## src/rtl/wb_port_arbiter.sv

```systemverilog
`default_nettype none
// ============================================================================
// wb_port_arbiter: shares the register-file write port between MEM/WB and a multi-cycle unit,
// forcing a one-cycle pipe stall after STARVE_LIMIT blocked cycles. Option: WB_ARB_STATS_EN. Rev 1.0
// ============================================================================
module wb_port_arbiter #(
  parameter int XLEN         = 64,
  parameter int STARVE_LIMIT = 4
) (
  input  logic            clk,
  input  logic            reset,
  input  logic            pipe_regwrite,
  input  logic [4:0]      pipe_rd,
  input  logic [XLEN-1:0] pipe_wdata,
  input  logic            mc_valid,
  input  logic [4:0]      mc_rd,
  input  logic [XLEN-1:0] mc_wdata,
  output logic            mc_ready,
  output logic            pipe_stall,
  output logic            rf_we,
  output logic [4:0]      rf_rd,
  output logic [XLEN-1:0] rf_wdata
`ifdef WB_ARB_STATS_EN
  ,
  output logic [31:0]     stat_mc_grants,
  output logic [31:0]     stat_force_stalls
`endif
);

  localparam logic [0:0] ST_NORMAL = 1'b0;
  localparam logic [0:0] ST_FORCE  = 1'b1;
  localparam logic [3:0] LIMIT_M1  = 4'(STARVE_LIMIT - 1);

  logic [0:0]      state;
  logic [0:0]      state_nxt;
  logic [3:0]      starve_cnt;
  logic [3:0]      starve_cnt_nxt;
  logic            pipe_live;
  logic            grant_pipe;
  logic            mc_grant;
  logic            mc_accept;
  logic            blocked;
  logic            wr_en;
  logic [4:0]      wr_rd;
  logic [XLEN-1:0] wr_wdata;

  assign pipe_live = pipe_regwrite && (pipe_rd != 5'd0);

  always_ff @(posedge clk or negedge reset) begin
    if (!reset) begin
      state <= ST_NORMAL;
    end else begin
      state <= state_nxt;
    end
  end

  always_comb begin
    state_nxt = state;
    case (state)
      ST_NORMAL: if (blocked && (starve_cnt == LIMIT_M1)) state_nxt = ST_FORCE;
      ST_FORCE:  state_nxt = ST_NORMAL;
      default:   state_nxt = ST_NORMAL;
    endcase
  end

  always_comb begin
    pipe_stall = 1'b0;
    grant_pipe = 1'b0;
    mc_grant   = 1'b0;
    case (state)
      ST_NORMAL: begin
        if (pipe_live) grant_pipe = 1'b1;
        else           mc_grant   = mc_valid;
      end
      ST_FORCE: begin
        pipe_stall = 1'b1;
        mc_grant   = mc_valid;
      end
      default: ;
    endcase
  end

  // mc_ready is gated directly by reset so a waiting unit never sees an accept during reset
  assign mc_ready  = mc_grant & reset;
  assign mc_accept = mc_valid & mc_grant;
  assign blocked   = mc_valid & ~mc_grant;

  always_comb begin
    starve_cnt_nxt = starve_cnt;
    if ((state == ST_FORCE) || mc_accept) begin
      starve_cnt_nxt = 4'd0;
    end else if (blocked) begin
      starve_cnt_nxt = (starve_cnt == LIMIT_M1) ? 4'd0 : starve_cnt + 4'd1;
    end
  end

  always_ff @(posedge clk or negedge reset) begin
    if (!reset) begin
      starve_cnt <= 4'd0;
    end else begin
      starve_cnt <= starve_cnt_nxt;
    end
  end

  // mc results addressed to x0 are accepted but never written
  assign wr_en    = grant_pipe | (mc_accept & (mc_rd != 5'd0));
  assign wr_rd    = grant_pipe ? pipe_rd : mc_rd;
  assign wr_wdata = grant_pipe ? pipe_wdata : mc_wdata;

  always_ff @(posedge clk or negedge reset) begin
    if (!reset) begin
      rf_we    <= 1'b0;
      rf_rd    <= 5'd0;
      rf_wdata <= '0;
    end else begin
      rf_we <= wr_en;
      if (wr_en) begin
        rf_rd    <= wr_rd;
        rf_wdata <= wr_wdata;
      end
    end
  end

`ifdef WB_ARB_STATS_EN
  always_ff @(posedge clk or negedge reset) begin
    if (!reset) begin
      stat_mc_grants    <= 32'd0;
      stat_force_stalls <= 32'd0;
    end else begin
      if (mc_accept)         stat_mc_grants    <= stat_mc_grants + 32'd1;
      if (state == ST_FORCE) stat_force_stalls <= stat_force_stalls + 32'd1;
    end
  end
`endif

endmodule
`default_nettype wire

```

## config.mk

```make
export PLATFORM = ihp-sg13g2
export DESIGN_NAME = wb_port_arbiter
export DESIGN_NICKNAME = d
export VERILOG_FILES = /design/src/rtl/wb_port_arbiter.sv
export SDC_FILE = /design/constraint.sdc
export NUM_CORES = 1
export LEC_CHECK = 0
export BUFFER_PORTS_ARGS = -buffer_cell sg13g2_buf_2
export CORE_MARGIN = 24
export CORE_UTILIZATION = 51
export DETAILED_ROUTE_END_ITERATION = 6
export HOLD_SLACK_MARGIN = 0.03
export PLACE_DENSITY = 0.88
export SKIP_LAST_GASP = 1
export SYNTH_ARGS = -nofsm -noshare
export SYNTH_HDL_FRONTEND = slang
export SYNTH_SLANG_ARGS = --single-unit
```

## constraint.sdc

```tcl
create_clock -name clk -period 2.65 [get_ports clk]
set_clock_uncertainty 0.2 [all_clocks]
set_input_delay 0.265 -clock clk [delete_from_list [all_inputs] [get_ports clk]]
set_output_delay 0.265 -clock clk [all_outputs]
set_load 0.005 [all_outputs]
```

==> results.txt, run 1 <==
First-pass GRT wire length -> 32800 µm
Static Leak -> 258 nW
Crit-path cells -> dlygate4sd3_1 > buf_2 > or4_1 > o21ai_1 > buf_1 > buf_2 > buf_1 > mux2_1 > dlygate4sd3_1
Mapped Nets -> 415
Total number of yosys warnings -> 1
Critical-path top delay cell -> dlygate4sd3_1
Reg2Reg Launch Point -> state
RSZ-0062 raised after global routing -> false
Post-DP HPWL -> 15300 µm
I/O pins -> 214
Total iterations of the first detailed-routing run -> 4
Min-delay src -> mc_wdata[31]
Ranking of synthesized cells by area -> dfrbpq_1, mux2_1, buf_8, a21oi_1, o21ai_1
Endpoints failing hold -> 0
Core area -> 13100 µm²
Clock Path Buffers -> 2
RD Place Congestion -> 0.598
Largest net degree at the start of global routing -> 17
PnR Total Power -> 3.10 mW
Avg WL per Cell -> 38.6 µm
H-tree depth -> 4
WP buf/inv -> 6
WP data required -> 2660 ps
Post-CTS Setup Inserts -> 0
Failing checks -> fanout limit
Syn Std Cell Area -> 6850 µm²
Fin cells -> 653
Root Driver -> buf_4
Routed vias -> 3974
Pre-CTS setup slack -> 701 ps
Final ANT Viol Nets -> 0
Peak VDD IR -> 4.51 mV
Period Utilization, post-route -> 90.7%
Die Width -> 164 µm
DRC violations left -> 0
Slack of the critical path -> 247 ps
Metal4 WL post-DR -> 1740 µm
DR iter-0 viols -> 359
CTS tree -> done
Layout area overhead -> 63.2%
Avg Vias per Cell -> 6.09
Max_cap viols -> 0
CP Class -> in2reg
# diodes -> 0
Minimum clock period -> 2400 ps
Worst slew pin tran -> 281 ps
Worst Setup Start Kind -> input pin
Outcome -> finished, violations left
Crit-path leading delay family -> buffers and inverters
Vias in the first global route -> 3897
Synth top cells by count -> mux2_1, dfrbpq_1, buf_8, a21oi_1, o21ai_1
Normalized max-slew margin -> 88.8%
Hold Path Stages -> 3
Grt total ovfl -> 0
Post-synthesis sequential area ratio -> 53.6%
Metal2 wire length -> 13600 µm
Worst reg2reg setup slack -> 590 ps
Cell count after synthesis -> 273
CTS Buf Count -> 17
GR Util All Layers -> 11.3%
Largest area contributor in the netlist -> dfrbpq_1
Post-Route Utilization -> 85.2%
Yosys reg bits -> 75
Clock Pin Slew Worst Setup and Hold Paths -> 30 ps
Yosys cell types -> 23
Post-route setup TNS -> 0 ps
DIE HEIGHT -> 164 µm
Final setup vio count -> 0
Crit-path max cell delay -> 390 ps
Layout cell share with drive strength beyond 1 -> 35.7%
Design area -> 11200 µm²
Slew Viols, Final -> 0
Final #Nets -> 792
Die ar. -> 26900 µm²
Hold/Removal Path Class -> in2reg
Cells after DPL -> 504
Tapcell Cnt -> 0
Pins over their fanout limit -> 1
Port Buf Inserts -> 213
Initial antenna violation count -> 0
Avg Cell Area, Syn -> 25.1 µm²
Hold Worst Slack -> 52.9 ps
Most frequent cell after synthesis -> mux2_1
CP Capture Type -> flip-flop
Reg2Reg Depth -> 7
Maximum fanout along the worst path -> 8
Final wirelength -> 25200 µm
Worst Hold Path EP -> rf_wdata[31]
Fmax -> 0.416 GHz
Pwr/cell area -> 277 nW/µm²
Placed inst area -> 8680 µm²
Worst r2r dst -> rf_wdata[30]
CTS Sinks -> 75
Synth top area share -> 53.6%
Core Rows -> 30
Starting Density -> 52.2%
Synth Flop Type -> dfrbpq_1
Worst-Skew Late Latency -> 330 ps
Metal3 wire len -> 9840 µm
WP data arrival -> 2410 ps
-- worst reg2reg max path: stages (launching register included) --
cell and delay [ps]:
dfrbpq_1 250, nor2b_1 130, o21ai_1 150, buf_1 200
buf_2 180, buf_1 240, mux2_1 220, dlygate4sd3_1 390
-- repair_timing --
item,4_1_cts,5_1_grt
hold endpoints to repair,71,15
hold buffers,107,20
gates resized for setup,0,0
-- how the worst max path moves through the flow --
stage,from,end,cells after the start,slack [ps]
3_3_place_gp,mc_rd[3],rf_wdata[58],8,800
3_5_place_dp,pipe_rd[4],rf_wdata[32],7,700
2_1_floorplan,pipe_rd[4],mc_ready,5,1220
6_report,pipe_rd[4],rf_wdata[30],9,250
4_1_cts,pipe_rd[4],rf_wdata[29],9,300
5_1_grt,pipe_rd[4],rf_wdata[36],9,170
-- cell usage in the layout, fill, tap and decap left out, types with 2 or more instances in the layout --
cell,instances
buf_2,216
mux2_1,128
dlygate4sd3_1,127
dfrbpq_1,75
buf_1,32
buf_8,16
inv_1,10
o21ai_1,7
a21oi_1,7
nand2_1,6
nor2_1,5
nor4_1,3
nand2b_1,3
or4_1,2
nor2b_1,2
and3_1,2
a22oi_1,2
a221oi_1,2
a21o_1,2
-- cells by family (layout without fill, tap and decap cells) --
group / count (synthesis) / after routing / synth area share (%)
mux: 128 / 128 / 33.9
flops: 75 / 75 / 53.6
simple gates: 28 / 28 / 3.84
buf+inv: 22 / 402 / 5.64
compound gates: 20 / 20 / 2.97
-- state kept, by name (all words and copies together) (netlist names) --
signal,cells
rf_wdata,64
rf_rd,5
starve_cnt,4
rf_we,1
state,1
-- layer usage --
layer / up-vias / global-route usage (%) / share of wire, %
Metal2: 1927 / 30.7 / 54
Metal1: 1813 / - / -
Metal3: 232 / 16.1 / 39
Metal4: 2 / 0.289 / 6.9
Metal5: - / 0 / 0.012
-- report_power, final --
part           switching, mW  internal [mW]  total [mW]
sequential            0.0535           1.64        1.70
clock                  0.321          0.460       0.781
combinational          0.215          0.407       0.622
total                  0.589           2.51        3.10
-- cell type report --
class	count	area [µm²]
Clock inverter	5	27.2
Inverter	5	27.2
Multi-Input combinational cell	176	2790
Fill cell	366	1940
Timing Repair Buffer	375	4270
Sequential cell	75	3670
Clock buffer	17	392
Power figures use the tool's default switching activity.
==> run 2: changes to the inputs <==
- MAX_ROUTING_LAYER: not set -> Metal4
==> run 2 against run 1 <==
  * The flow still finishes with violations (fanout limit)
  * Count of clock-buffer cells in the layout unchanged
  * Combinational power about the same
  * Maximum frequency down 0.37%
  * Sequential share of layout area unchanged
  * Register-to-register slack about the same
==> results.txt, run 2 (same netlist as run 1, synthesis figures left out) <==
Setup crit end -> rf_wdata[36]
Commonest non-fill, non-tap cell in the layout -> buf_2
Slack of the critical path -> 238 ps (-8.96 ps)
Largest net degree at the start of global routing -> 17 (unchanged)
Endpoints failing hold -> 0 (unchanged)
RSZ-0062 raised after global routing -> false
Final ANT Viol Nets -> 0 (unchanged)
Clock Pin Slew Worst Setup and Hold Paths -> 30 ps (about the same)
Initial antenna violation count -> 0 (unchanged)
Grt total ovfl -> 0 (unchanged)
Most frequent cells in the layout -> buf_2, mux2_1, dlygate4sd3_1, dfrbpq_1, buf_1
Avg WL per Cell -> 38.6 µm (about the same)
Pwr/cell area -> 277 nW/µm² (about the same)
Worst-Skew Late Latency -> 330 ps (about the same)
Avg Vias per Cell -> 6.02 (-1.0%)
Peak VDD IR -> 4.51 mV (about the same)
CP Class -> in2reg
Pins over their fanout limit -> 1 (unchanged)
Total iterations of the first detailed-routing run -> 4 (unchanged)
Hold Path Stages -> 3 (unchanged)
CTS Buf Count -> 17 (unchanged)
Worst slew pin tran -> 292 ps (+10.4 ps)
Post-CTS sizing -> 0 (unchanged)
Core Rows -> 30 (unchanged)
Worst Setup Start Kind -> input pin
Post-route setup TNS -> 0 ps (unchanged)
Clock Path Buffers -> 2 (unchanged)
Static Leak -> 258 nW (unchanged)
RD Place Congestion -> 0.750 (+25%)
Post-DP HPWL -> 15300 µm (unchanged)
Die Width -> 164 µm (unchanged)
Pre-CTS setup slack -> 701 ps (unchanged)
Fin cells -> 653 (unchanged)
WP data required -> 2660 ps (about the same)
PnR Total Power -> 3.10 mW (about the same)
Hold Worst Slack -> 51.6 ps (-1.37 ps)
Worst reg2reg setup slack -> 590 ps (about the same)
Core area -> 13100 µm² (unchanged)
CTS tree -> done
Vias in the first global route -> 3915 (+0.46%)
Minimum clock period -> 2410 ps (+8.96 ps)
Root Driver -> buf_4
Fillers -> 366 (unchanged)
Cells after DPL -> 504 (unchanged)
Max_cap viols -> 0 (unchanged)
CTS Sinks -> 75 (unchanged)
First-pass GRT wire length -> 33100 µm (+0.81%)
Tapcell Cnt -> 0 (unchanged)
DRC violations left -> 0 (unchanged)
Starting Density -> 52.2% (unchanged)
Slew Viols, Final -> 0 (unchanged)
Fmax -> 0.415 GHz (-0.37%)
Final setup vio count -> 0 (unchanged)
H-tree depth -> 4 (unchanged)
Period Utilization, post-route -> 91.0% (+0.34 points)
CP Capture Type -> flip-flop
Layout area overhead -> 63.2% (unchanged)
Final wirelength -> 25200 µm (about the same)
Maximum fanout along the worst path -> 8 (unchanged)
DIE HEIGHT -> 164 µm (unchanged)
Routed vias -> 3933 (-1.0%)
I/O pins -> 214 (unchanged)
GR Util All Layers -> 15.7% (+4.4 points)
Final #Nets -> 792 (unchanged)
Die ar. -> 26900 µm² (unchanged)
Failing checks -> fanout limit
Port Buf Inserts -> 213 (unchanged)
Top reg by flops -> rf_wdata
Crit path from -> pipe_rd[4]
Post-CTS Setup Inserts -> 0 (unchanged)
Regs by FF count -> rf_wdata (64), rf_rd (5), starve_cnt (4)
Layout cell share with drive strength beyond 1 -> 35.7% (unchanged)
Reg2Reg Launch Point -> state
Reg2Reg Depth -> 7 (unchanged)
Worst r2r dst -> rf_wdata[36]
Max reg flops -> 64 (unchanged)
Normalized max-slew margin -> 88.4% (-0.41 points)
Outcome -> finished, violations left
WP data arrival -> 2420 ps (about the same)
DR iter-0 viols -> 355 (-1.1%)
# diodes -> 0 (unchanged)
Hold/Removal Path Class -> in2reg
[run 2: per-stage QoR]
stage	instance area, µm²	util (%)
5_1_grt	11200	85.2
3_5_place_dp	8680	66.2
4_1_cts	10800	82.7
3_3_place_gp	8680	66.2
2_1_floorplan	6850	-
6_report	11200	85.2
[run 2: worst min-delay path by stage]
stage | from | to
after global routing | mc_wdata[31] | rf_wdata[31]
after global placement | state | starve_cnt[0]
final | mc_wdata[31] | rf_wdata[31]
after floorplan | starve_cnt[3] | state
after CTS | pipe_wdata[51] | rf_wdata[51]
after detailed placement | state | starve_cnt[0]
[run 2: area by class of cell]
cell class	instances	area [µm²]	area share, %
Inverter	5	27.2	0.244
Sequential cell	75	3670	32.9
Clock buffer	17	392	3.51
Clock inverter	5	27.2	0.244
Timing Repair Buffer	375	4270	38.2
Multi-Input combinational cell	176	2790	25.0
[run 2: metal layers]
metal / GRT usage [%] / wire length [µm] / up-vias / part of all wire, %
Metal1: - / - / 1812 / -
Metal2: 31.0 / 14000 / 1927 / 55
Metal3: 15.9 / 9830 / 194 / 39
Metal4: 0.272 / 1380 / 0 / 5.5
Metal5: - / 0 / - / 0
[run 2: repair_timing]
item                                    CTS  global route
hold buffers                            107            20
hold endpoints to repair                 71            15
endpoints found under the setup margin    0             0
[run 2: where the power goes]
part	switching, mW	internal [mW]
clock network	0.319	0.460
registers	0.0536	1.64
logic	0.215	0.407
total	0.588	2.51
[run 2: worst max-delay path, stage by stage]
cell,delay (ps)
dlygate4sd3_1,360
buf_2,90
or4_1,230
o21ai_1,250
buf_1,200
buf_2,180
buf_1,240
mux2_1,210
dlygate4sd3_1,400
